### src/rtl/dat_init.sv
// dat_init: loads and checks the external DAT (MMU task-map) SRAM.
// Walks a range of DAT entries {task, slot} and writes the identity map or
// a fill word, or read-verifies the identity map. While busy it owns the
// SRAM address, data and write strobes; the MMU muxes these in on busy.
module dat_init #(
    parameter int TASK_WIDTH = 12,
    parameter bit AUTO_INIT  = 1'b1
) (
    input  logic                  e,
    input  logic                  _reset,
    input  logic                  start,
    input  logic [1:0]            mode,
    input  logic [TASK_WIDTH-1:0] first_task,
    input  logic [TASK_WIDTH-1:0] last_task,
    input  logic [15:0]           fill_data,
    input  logic [15:0]           data_dat_in,
    output logic [TASK_WIDTH+2:0] address_dat,
    output logic [15:0]           data_dat_out,
    output logic                  data_dat_oe,
    output logic                  _we_dat_l,
    output logic                  _we_dat_h,
    output logic                  busy,
    output logic                  done,
    output logic                  error,
    output logic [TASK_WIDTH+2:0] error_addr,
    output logic [7:0]            error_count
);

    localparam int AW = TASK_WIDTH + 3;

    typedef enum logic [1:0] {IDLE, WRITE, VERIFY, DONE} state_t;

    state_t          state;
    state_t          state_nxt;
    logic [AW-1:0]   counter;
    logic [AW-1:0]   counter_inc;
    logic [AW-1:0]   end_addr;
    logic [15:0]     fill_word;
    logic            fill_mode;
    logic            auto_pend;
    logic            at_end;
    logic            auto_go;
    logic            cmd_go;
    logic            range_ok;
    logic            mismatch;

    // Identity map word: low three bits are the slot number.
    function automatic logic [15:0] identity_word(input logic [AW-1:0] a);
        return {13'd0, a[2:0]};
    endfunction

    // Saturating 8-bit increment for the mismatch counter.
    function automatic logic [7:0] sat_inc8(input logic [7:0] v);
        return (v == 8'hFF) ? 8'hFF : v + 8'd1;
    endfunction

    assign counter_inc = counter + AW'(1);
    assign at_end      = (counter == end_addr);
    assign range_ok    = (first_task <= last_task);
    // Auto-init wins over a command arriving on the same first edge.
    assign auto_go     = (state == IDLE) && auto_pend;
    assign cmd_go      = (state == IDLE) && !auto_pend && start;
    assign mismatch    = (data_dat_in != identity_word(counter));
    assign address_dat = counter;

    // State register.
    always_ff @(posedge e or negedge _reset) begin
        if (!_reset) state <= IDLE;
        else         state <= state_nxt;
    end

    // Next-state decode.
    always_comb begin
        state_nxt = state;
        case (state)
            IDLE: begin
                if (auto_go) begin
                    state_nxt = WRITE;
                end else if (start) begin
                    if (mode == 2'd3 || !range_ok) state_nxt = DONE;
                    else if (mode == 2'd2)         state_nxt = VERIFY;
                    else                           state_nxt = WRITE;
                end
            end
            WRITE:   if (at_end) state_nxt = DONE;
            VERIFY:  if (at_end) state_nxt = DONE;
            DONE:    state_nxt = IDLE;
            default: state_nxt = IDLE;
        endcase
    end

    // Outputs decoded from state; strobes are a high-phase pulse of e so they release as soon as reset forces IDLE.
    always_comb begin
        busy        = (state == WRITE) || (state == VERIFY);
        done        = (state == DONE);
        data_dat_oe = (state == WRITE);
        _we_dat_l   = !((state == WRITE) && e);
        _we_dat_h   = !((state == WRITE) && e);
    end

    // Address counter, latched mode and the once-per-release auto-init flag; the counter holds at the end address so it never wraps.
    always_ff @(posedge e or negedge _reset) begin
        if (!_reset) begin
            counter   <= '0;
            fill_mode <= 1'b0;
            auto_pend <= AUTO_INIT;
        end else if (auto_go) begin
            counter   <= '0;
            fill_mode <= 1'b0;
            auto_pend <= 1'b0;
        end else if (cmd_go) begin
            counter   <= {first_task, 3'b000};
            fill_mode <= (mode == 2'd1);
        end else if (busy && !at_end) begin
            counter   <= counter_inc;
        end
    end

    // Range end, fill word and registered write data for the entry being addressed.
    always_ff @(posedge e) begin
        if (auto_go) begin
            end_addr     <= '1;
            data_dat_out <= identity_word('0);
        end else if (cmd_go) begin
            end_addr     <= {last_task, 3'b111};
            fill_word    <= fill_data;
            data_dat_out <= (mode == 2'd1) ? fill_data : identity_word({first_task, 3'b000});
        end else if (state == WRITE && !at_end) begin
            data_dat_out <= fill_mode ? fill_word : identity_word(counter_inc);
        end
    end

    // Verify bookkeeping: sticky error flag, first failing address and saturating count, cleared by each start.
    always_ff @(posedge e or negedge _reset) begin
        if (!_reset) begin
            error       <= 1'b0;
            error_addr  <= '0;
            error_count <= '0;
        end else if (cmd_go) begin
            error       <= 1'b0;
            error_addr  <= '0;
            error_count <= '0;
        end else if (state == VERIFY && mismatch) begin
            error_count <= sat_inc8(error_count);
            if (!error) begin
                error      <= 1'b1;
                error_addr <= counter;
            end
        end
    end

endmodule

### config.mk
export PLATFORM = ihp-sg13g2
export DESIGN_NAME = dat_init
export DESIGN_NICKNAME = d
export VERILOG_FILES = /design/src/rtl/dat_init.sv
export SDC_FILE = /design/constraint.sdc
export NUM_CORES = 1
export LEC_CHECK = 0
export BUFFER_PORTS_ARGS = -buffer_cell sg13g2_buf_2
export CAP_MARGIN = 5
export CORE_UTILIZATION = 50
export CTS_CLUSTER_DIAMETER = 30
export DETAILED_ROUTE_END_ITERATION = 10
export PLACE_DENSITY_LB_ADDON = 0.3
export SLEW_MARGIN = 20
export SYNTH_ARGS = -nofsm -noshare
export SYNTH_HDL_FRONTEND = slang
export SYNTH_SLANG_ARGS = --single-unit
### constraint.sdc
create_clock -name e -period 2.1 [get_ports e]
set_input_delay 0.21 -clock e [delete_from_list [all_inputs] [get_ports e]]
set_output_delay 0.21 -clock e [all_outputs]
set_load 0.05 [all_outputs]
### Word level (Yosys, flattened, before mapping)

Cells that the tools add are included.

| storage, ports and cells | value |
|---|---|
| register bits after elaboration | 87 |
| bits in latches | 0 |
| bits in writable memories | 0 |
| ROM bits | 0 |
| input bits | 61 |
| output and inout port bits | 60 |
| memories kept | 0 |

| cells by class | value |
|---|---|
| add/sub/neg operators | 2 |
| multipliers | 0 |
| div/mod/pow operators | 0 |
| order comparisons | 1 |
| equality and inequality tests | 12 |
| shift operators | 0 |
| multiplexer cells | 23 |
| bitwise logic cells | 1 |
| reduce and logical (&&, ||, !) cells | 22 |

Operators with widths:

| kind | count |
|---|---|
| 15-bit two-way mux | 6 |
| 16-bit two-way mux | 4 |
| 8-bit two-way mux | 3 |
| 16-bit by 3-bit inequality test with 1-bit output | 1 |
| 15-bit by 1-bit adder with 15-bit output (second input constant) | 1 |
| 15-bit == test | 1 |
| 12-bit less-or-equal comparator | 1 |
| 2-bit two-way mux | 5 |
| 8-bit by 1-bit adder with 8-bit output (second input constant) | 1 |
| 2-bit == test (second input constant) | 4 |
| 8-bit == test (second input constant) | 1 |
| 1-bit logical AND | 7 |
| 2-bit case mux with 3 select lines | 1 |
| 2-bit AND reduction | 3 |
| 2-bit nonzero test | 3 |
| 2-bit by 1-bit == test with 1-bit output (second input constant) | 2 |
| 1-bit logical NOT | 4 |
| 1-bit two-way mux | 4 |
| 2-bit by 1-bit inequality test with 1-bit output (second input constant) | 2 |
| 3-bit inequality test (second input constant) | 1 |
| 3-bit nonzero test | 1 |
| 2-bit logical NOT | 1 |
| 1-bit logical OR | 2 |
| 2-bit OR reduction | 1 |
| 1-bit inverter | 1 |

### Logic depth before layout (Yosys ltp)

Gate-level depths: netlist of the first run.

| depth | value |
|---|---|
| depth in word-level cells | 7 |
| gate-level depth with buffers | 10 |
| depth with buffers taken out | 6 |

==> results.py, run 1 <==
metrics = {
    "route": {
        "wl_metal2_mm": 9.90,
        "routed-wl-metal3_mm": 8.58,
        "viasPerCell": 5.67,
        "wl_per_cell_um": 25.0,
        "ant_nets": 0,
        "vias": 4278,
        "drc": 0,
        "routed_wirelength_mm": 18.8,
        "drt_iter0_markers": 182,
        "wl_metal4_um": 326,
        "dr.pass1.iters": 4,
        "top_layer": "Metal5",
    },
    "critical_path": {
        "cp-start-kind": "register",
        "reg2reg_setup_slack_ps": 260,
        "reg2reg_from": "address_dat[7]",
        "worstSetupPathType": "register to register",
        "cp.arrival_ps": 2120,
        "reg2reg_depth": 8,
        "reg2reg_to": "data_dat_out[14]",
        "critPathMaxFanout": 8,
        "crit_required_ps": 2380,
        "cp-end-kind": "register",
    },
    "die": {
        "die_x_um": 166,
        "rows": 34,
        "core_um2": 16800,
        "design.die.area_um2": 27600,
        "n_tap_cell": 0,
        "die_y_um": 166,
        "io_pins": 121,
        "initial_core_util": 0.513,
    },
    "layout": {
        "nFillCells": 848,
        "drive_gt1_frac": 0.195,
        "multi_input_area_um2": 3760,
        "antenna_cells": 0,
        "finalNetCount": 809,
        "syn2layout_area_growth_pct": 25.9,
        "final_cell_area_um2": 10800,
        "ff_latch_area_um2": 4260,
    },
    "sta": {
        "slew_violations": 0,
        "clock-skew-final_ps": 3.88,
        "rsz0062_at_grt": "false",
        "fin_crit_ps": 1840,
        "worst_slew_pin_slew_ps": 403,
        "finalSetupTns_ps": 0,
        "timing.fmax_mhz": 544,
        "hold_violations": 0,
        "drv_fanout": 1,
        "finalSetupViolations": 0,
        "fin_crit_sh": 0.876,
        "slew_headroom": 0.839,
    },
    "synthesis": {
        "syn_area_per_cell_um2": 16.3,
        "syn_area_um2": 8600,
        "synthFlopType": "dfrbpq_1",
        "synthCells": 529,
        "yosysWarnings": 1,
        "synth_cell_types": 34,
        "ys_seq_elements": 87,
        "seq_area_frac_synth": 0.496,
    },
    "global_route": {
        "overflow": 0,
        "grt_max_degree": 17,
        "grt_pass1_vias": 4392,
        "grt_pass1_wl_mm": 29.2,
        "track_usage": 0.0927,
        "antenna_found_initial": 0,
    },
    "place": {
        "port_buffers": 120,
        "place_congestion": 0.558,
        "hpwl_mm": 15.0,
        "place_area_um2": 9840,
    },
    "status": {
        "failed_checks": "max-fanout violations",
        "outcome": "finished with violations",
    },
    "worst_hold_path": {
        "hold_class": "input port to register",
        "min_to": "end_addr[14]",
        "hold_depth": 3,
        "min-delay-start": "last_task[11]",
    },
    "clock_network": {
        "post-cts-setup-buffers": 0,
        "insertion_delay_ps": 410,
        "cts_tree": "built",
        "clk_pin_slew_ps": 40,
    },
    "power": {
        "leakage_uw": 0.442,
        "p_per_area_nw_per_um2": 323,
        "irDropWorstVdd_mv": 5.28,
    },
    "flow_run": {
        "drv_cap": 0,
    },
}
## logic make-up (layout without fill, tap and decap cells)
family          Yosys count  in the layout  share of synthesized area
simple gates            251            251                      0.256
flops                    87             87                      0.496
compound gates           84             84                     0.0938
buf+inv                  59            242                     0.0665
xor+xnor                 29             29                     0.0489
mux                      18             18                     0.0380
other cells               1             44                   0.000844
## final cells by class
class,count,share of cell area
clock buffers,22,0.0419
clock inverters,9,0.00452
inverters,21,0.0106
multi-input cells,382,0.347
flip-flops and latches,87,0.393
tie cells,44,0.0295
repair buffers,190,0.173
## report_power, final
group | switching [uW] | internal (uW)
clock network | 512 | 661
logic | 66.1 | 79.9
registers | 0 | 2180
total | 578 | 2920
## through the flow
stage	cells	util	setup slack [ps]	hold WS (ps)	total power (uW)
final	755	0.646	261	12.9	3500
after global routing	755	0.646	63.4	2.36	3610
after global placement	695	0.587	366	283	2400
after detailed placement	695	0.587	289	285	2410
after CTS	750	0.641	275	0.247	3510
after floorplan	572	-	425	299	2320
## registers in the layout (all words and copies together), names as in the netlist
name and cells:
address_dat 15, error_count 8, end_addr 12, fill_word 16, data_dat_out 16, error 1
auto_pend 1, state 2, fill_mode 1, error_addr 15
## synth_stat cells (15+ instances only)
cell | number | share of area
a21oi_1 | 20 | 0.021
xnor2_1 | 22 | 0.037
nand2b_1 | 16 | 0.017
buf_2 | 15 | 0.016
inv_1 | 21 | 0.013
nand2_1 | 76 | 0.064
nand3_1 | 27 | 0.028
dfrbpq_1 | 87 | 0.50
nor2_1 | 35 | 0.030
and2_1 | 22 | 0.023
nor3_1 | 25 | 0.026
mux2_1 | 18 | 0.038
a22oi_1 | 18 | 0.023
o21ai_1 | 43 | 0.045
## per-layer routing
layer,GRT usage,vias to the layer above
Metal1,-,2259
Metal2,0.231,1931
Metal3,0.148,81
Metal4,0.000821,7
Metal5,0,-
## worst max-delay path by stage
stage,start,end,slack (ps),depth (start not counted)
floorplan,e,_we_dat_l,430,2
global placement,address_dat[7],data_dat_out[12],370,8
detailed placement,address_dat[7],data_dat_out[14],290,8
CTS,address_dat[7],data_dat_out[14],280,8
global route,address_dat[7],data_dat_out[14],60,8
finish,address_dat[7],data_dat_out[14],260,8
## worst max-delay path, stage by stage (launching register included)
cell and delay, ps:
dfrbpq_1 280, xnor2_1 140, nand4_1 140, nor4_1 380, o21ai_1 310, buf_1 140
buf_1 130, and2_1 90, nor3_1 80
## cell usage in the layout (no fill, tap or decap), types with 10 or more instances in the layout
cell	n
dlygate4sd3_1	31
nand2_1	76
nor2_1	35
buf_8	16
dfrbpq_1	87
buf_1	41
nor2b_1	10
o21ai_1	43
nand3_1	27
nor4_1	11
and2_1	22
nor3_1	25
a21oi_1	20
tiehi	44
a22oi_1	18
mux2_1	18
inv_1	30
xnor2_1	22
buf_2	120
nand2b_1	16
## repair_timing
item | CTS | global route
hold buffers | 26 | 5
hold endpoints to repair | 28 | 8
gates resized for setup | 0 | 0
No activity file was read; power rests on OpenSTA's default activity.
==> inputs of run 2 (changes only) <==
==> constraint.sdc (replaced) <==
create_clock -name e -period 2.2 [get_ports e]
set_input_delay 0.22 -clock e [delete_from_list [all_inputs] [get_ports e]]
set_output_delay 0.22 -clock e [all_outputs]
set_load 0.05 [all_outputs]
==> results.py, run 2 (synthesis gave the netlist of run 1 again) <==
metrics = {
    "status": {
        "outcome": "finished with violations",
        "failed_checks": "max-fanout violations",
    },
    "critical_path": {
        "cp.arrival_ps": 1950,
        "critPathMaxFanout": 8,
        "crit_required_ps": 2470,
        "worstSetupPathType": "register to register",
        "cp-end-kind": "register",
        "cp-start-kind": "register",
    },
    "power": {
        "p_switching_uw": 560,
        "irDropWorstVdd_mv": 5.33,
        "p_seq_frac": 0.623,
        "swShare": 0.168,
        "power.internal_uw": 2780,
        "p_per_area_nw_per_um2": 313,
        "clkPwrFrac": 0.339,
        "leakage_uw": 0.448,
        "pwr-share-comb": 0.038,
    },
    "layout": {
        "layout_common_cells": "buf_2, dfrbpq_1, nand2_1",
        "multi_input_area_um2": 3760,
        "reg_top3": "data_dat_out (16), fill_word (16)",
        "nFillCells": 849,
        "ff_latch_area_um2": 4260,
        "syn2layout_area_growth_pct": 24.2,
        "drive_gt1_frac": 0.197,
        "antenna_cells": 0,
        "finalNetCount": 800,
        "final_common_cell": "buf_2",
        "fin_util": 0.637,
    },
    "die": {
        "n_tap_cell": 0,
        "die_y_um": 166,
        "rows": 34,
        "die_x_um": 166,
        "initial_core_util": 0.513,
        "core_um2": 16800,
        "design.die.area_um2": 27600,
        "io_pins": 121,
    },
    "route": {
        "ant_nets": 0,
        "drc": 0,
        "wl_metal2_mm": 9.59,
        "routed_wirelength_mm": 18.2,
        "viasPerCell": 5.67,
        "drt_iter0_markers": 213,
        "wl_metal4_um": 356,
        "routed-wl-metal3_mm": 8.27,
        "vias": 4229,
        "wl_per_cell_um": 24.4,
        "dr.pass1.iters": 4,
    },
    "global_route": {
        "grt_pass1_vias": 4407,
        "grt_pass1_wl_mm": 29.0,
        "grtUsagemetal4": 0.00131,
        "grt_use_metal3": 0.146,
        "overflow": 0,
        "track_usage": 0.0912,
        "antenna_found_initial": 0,
        "grt_use_metal2": 0.226,
        "grt-busiest-layer": "Metal2",
        "grt_max_degree": 17,
    },
    "sta": {
        "drv_fanout": 1,
        "finalSetupTns_ps": 0,
        "timing.fmax_mhz": 597,
        "fin_crit_ps": 1670,
        "fin_crit_sh": 0.761,
        "hold_violations": 0,
        "slew_violations": 0,
        "rsz0062_at_grt": "false",
        "worst_slew_pin_slew_ps": 346,
        "clock-skew-final_ps": 7.76,
        "finalSetupViolations": 0,
        "slew_headroom": 0.862,
    },
    "clock_network": {
        "insertion_delay_ps": 410,
        "clk_pin_slew_ps": 40,
        "cts_tree": "built",
        "post-cts-setup-buffers": 0,
    },
    "place": {
        "port_buffers": 120,
        "hpwl_mm": 14.4,
        "place_congestion": 0.556,
    },
    "flow_run": {
        "drv_cap": 0,
    },
    "worst_hold_path": {
        "hold_class": "input port to register",
    },
}
## run 2: worst paths after layout
kind | startpoint | to | slack, ps | cells past startpoint
setup reg to reg | address_dat[1] | data_dat_out[15] | 530 | 9
min in group asynchronous | _reset | error_addr[4] | 390 | 2
hold / removal | last_task[0] | end_addr[3] | 20 | 3
hold reg to reg | error_addr[0] | error_addr[0] | 290 | 2
max in group asynchronous | _reset | state[0] | 1270 | 4
setup / recovery | address_dat[1] | data_dat_out[15] | 530 | 9
## run 2: worst max-delay path, cell delays in order (launching register included)
cell and delay, ps:
dfrbpq_1 220, buf_1 170, and3_1 220, nand2_1 70
nor4_1 100, buf_1 160, o21ai_1 210, buf_1 180
and2_1 100, nor3_1 90
## run 2: power by group through the flow
stage	sequential [uW]	clock (uW)	combinational, uW
2_1_floorplan	2100	74.7	35.1
3_3_place_gp	2100	90.3	99.1
3_5_place_dp	2100	90.3	102
4_1_cts	2080	1150	121
5_1_grt	2080	1220	139
6_report	2080	1130	128
## run 2: per-stage QoR
step                      instances  cell area, um^2  power, uW  hold WS (ps)  setup slack [ps]
final                           746            10700       3340          21.3               526
after global routing            746            10700       3430         0.762               316
after CTS                       741            10600       3350          1.59               531
after detailed placement        695             9840       2290           288               570
after global placement          695             9840       2290           282               622
after floorplan                 572             8910       2210           299               465
## run 2: area by class of cell
| type | instances | area share |
|---|---|---|
| sequential | 87 | 0.399 |
| multi-input combinational | 382 | 0.352 |
| timing repair buffer | 181 | 0.162 |
| clock buffer | 22 | 0.0425 |
| tie | 44 | 0.0299 |
| inverter | 21 | 0.0107 |
| clock inverter | 9 | 0.00458 |
## run 2: what timing repair did
action	in CTS	in global routing
endpoints found under the hold margin	18	5
resized for setup	0	0
hold buffers	17	5
## run 2: per-layer routing
metal | part of all wire | up-vias
Metal5 | 0.00027 | -
Metal4 | 0.020 | 2
Metal3 | 0.45 | 81
Metal2 | 0.53 | 1908
Metal1 | - | 2238
==> inputs of run 3 (changes only) <==
--- a/config.mk
+++ b/config.mk
@@ -5,9 +5,10 @@
 export SDC_FILE = /design/constraint.sdc
 export NUM_CORES = 1
 export LEC_CHECK = 0
+export ABC_AREA = 1
 export BUFFER_PORTS_ARGS = -buffer_cell sg13g2_buf_2
 export CAP_MARGIN = 5
-export CORE_UTILIZATION = 50
+export CORE_UTILIZATION = 49
 export CTS_CLUSTER_DIAMETER = 30
 export DETAILED_ROUTE_END_ITERATION = 10
 export PLACE_DENSITY_LB_ADDON = 0.3
==> constraint.sdc (replaced) <==
create_clock -name e -period 1.3 [get_ports e]
set_input_delay 0.13 -clock e [delete_from_list [all_inputs] [get_ports e]]
set_output_delay 0.13 -clock e [all_outputs]
set_load 0.05 [all_outputs]
==> results.py, run 3 <==
metrics = {
    "synthesis": {
        "ys_seq_elements": 87,
        "syn_area_per_cell_um2": 15.3,
        "yosys.area_share.xor_xnor": 0.0298,
        "synthFlopType": "dfrbpq_1",
        "synth_compound_area_frac": 0.169,
        "synth_comb_area_leader": "simple AND/OR/NAND/NOR gates",
        "yosys.area_share.simple": 0.173,
        "yosysMostFrequentCell": "dfrbpq_1",
        "synth_top_area_frac": 0.514,
        "synth_cell_types": 30,
        "syn_area_um2": 8290,
        "synth_mux_area_frac": 0.0328,
        "yosysWarnings": 1,
        "synth_common_cells": "dfrbpq_1, o21ai_1, nand2_1, inv_1, a21oi_1",
        "yosysTopAreaCell": "dfrbpq_1",
        "seq_area_frac_synth": 0.514,
        "synthCells": 541,
        "synthTopCellsByArea": "dfrbpq_1, o21ai_1, nand2_1",
    },
    "power": {
        "leakage_uw": 0.390,
        "p_per_area_nw_per_um2": 1130,
        "irDropWorstVdd_mv": 17.2,
        "total_power_uw": 13400,
    },
    "route": {
        "vias": 4731,
        "routed_wirelength_mm": 20.0,
        "drc": 0,
        "viasPerCell": 5.50,
        "drt_iter0_markers": 277,
        "ant_nets": 0,
        "dr.pass1.iters": 4,
        "wl_per_cell_um": 23.2,
    },
    "die": {
        "die_x_um": 165,
        "design.die.area_um2": 27300,
        "die_y_um": 165,
        "n_tap_cell": 0,
        "core_um2": 16700,
        "rows": 34,
        "io_pins": 121,
        "initial_core_util": 0.498,
    },
    "global_route": {
        "overflow": 0,
        "antenna_found_initial": 0,
        "grt_pass1_wl_mm": 30.3,
        "grt_max_degree": 17,
        "grt_pass1_vias": 4827,
        "track_usage": 0.0987,
    },
    "status": {
        "failed_checks": "max-fanout violations, negative setup slack",
        "outcome": "finished with violations",
    },
    "sta": {
        "slew_violations": 0,
        "setup_slack_ps": -91.3,
        "slew_headroom": 0.895,
        "clock-skew-final_ps": 6.53,
        "worst_slew_pin_slew_ps": 262,
        "fin_crit_sh": 1.07,
        "hold_violations": 0,
        "rsz0062_at_grt": "true",
        "finalSetupViolations": 26,
        "fin_crit_ps": 1390,
        "timing.fmax_mhz": 719,
        "drv_fanout": 1,
    },
    "place": {
        "dpl_worst_slack_ps": -55.9,
        "port_buffers": 120,
        "hpwl_mm": 14.9,
        "place_congestion": 0.500,
    },
    "layout": {
        "finalNetCount": 909,
        "fin_util": 0.714,
        "syn2layout_area_growth_pct": 43.3,
        "drive_gt1_frac": 0.295,
        "reg_top3": "data_dat_out (16), fill_word (16)",
        "antenna_cells": 0,
        "nFillCells": 772,
        "final_common_cell": "buf_2",
        "layout_common_cells": "buf_2, buf_1, o21ai_1",
    },
    "critical_path": {
        "cp_num_buf_inv": 5,
        "cp.arrival_ps": 1680,
        "cp_slowest_cell": "dfrbpq_2",
        "worstSetupPathType": "register to register",
        "critPathMaxFanout": 5,
        "cp-end-kind": "register",
        "slowest_delay_ps": 200,
        "crit_required_ps": 1590,
        "crit_path_cell_trace": "buf_1 -> inv_2 -> nor2_2 -> nor4_2 -> nand4_1 -> nand2_1 -> inv_2 -> nand2_2 -> nand2_2 -> inv_4 -> buf_1 -> nand2_1 -> o21ai_1",
        "cp-start-kind": "register",
        "crit_family": "simple AND/OR/NAND/NOR gates",
    },
    "flow_run": {
        "drv_cap": 0,
    },
    "worst_hold_path": {
        "hold_class": "input port to register",
    },
    "clock_network": {
        "clk_pin_slew_ps": 40,
        "insertion_delay_ps": 410,
        "cts_tree": "built",
    },
}
run 3: cell count changes after synthesis, sizes merged, moves of 4 or more:
cell and change:
nand2 +4, buf -12, xnor2 -11, o21ai +40
nor3 -17, and2 -22, nand2b -6, or3 -4
a21oi +21, nor2b -8, inv +54, nand3 -8
nor4 -7
run 3: worst min-delay path, cell delays in order:
cell	delay, ps
buf_2	60
inv_1	60
nand2_1	90
nand3_1	60
o21ai_1	40
run 3: repair_timing:
| action | CTS | global route |
|---|---|---|
| setup buffers | 20 | 18 |
| endpoints found under the hold margin | 52 | 0 |
| pin swaps | 4 | 19 |
| gates resized for setup | 10 | 66 |
| setup endpoints to repair | 36 | 59 |
| hold buffers | 35 | 0 |
run 3: where the power goes:
group | internal (uW) | switching (uW)
registers | 5380 | 509
clock network | 1090 | 779
logic | 2270 | 3420
run 3: path summary, 6_finish.rpt:
check                               start             end  slack (ps)  cells past startpoint
max                        address_dat[0]   error_addr[2]         -90                     13
min                         first_task[1]  address_dat[4]          50                      5
max reg2reg                address_dat[0]   error_addr[2]         -90                     13
min reg2reg                 error_addr[8]   error_addr[8]         290                      2
max in group asynchronous          _reset  error_count[6]         520                      4
min in group asynchronous          _reset  address_dat[9]         300                      2
run 3: area by class of cell:
| class | count | area [um^2] | area share |
|---|---|---|---|
| flip-flops and latches | 87 | 4290 | 0.361 |
| multi-input cells | 352 | 3560 | 0.300 |
| repair buffers | 266 | 2750 | 0.231 |
| clock buffers | 27 | 490 | 0.0412 |
| inverters | 75 | 426 | 0.0359 |
| tie cells | 44 | 319 | 0.0269 |
| clock inverters | 9 | 49.0 | 0.00412 |
run 3: layer usage:
metal | routed length, um | GRT usage | up-vias
Metal5 | 0 | 0 | -
Metal4 | 568 | 0.00135 | 0
Metal3 | 8830 | 0.156 | 112
Metal2 | 10600 | 0.248 | 2160
Metal1 | - | - | 2459
run 3: per-stage QoR:
stage                     hold slack, ps  instance area [um^2]  TNS [ps]  std cells
after floorplan                      212                  8680      -274        584
after global placement               278                 10200     -40.5        758
after detailed placement             279                 10200      -921        758
after CTS                           7.41                 11500     -33.8        846
after global routing                30.9                 11900     -4900        860
final                               46.3                 11900     -1110        860
run 3: cell families after synthesis:
| kind of cell | after synthesis |
|---|---|
| XOR/XNOR | 17 |
| flip-flops | 87 |
| buffers and inverters | 101 |
| AO/OA/AOI/OAI | 148 |
| AND/OR/NAND/NOR | 172 |
| other | 1 |
| multiplexers | 15 |
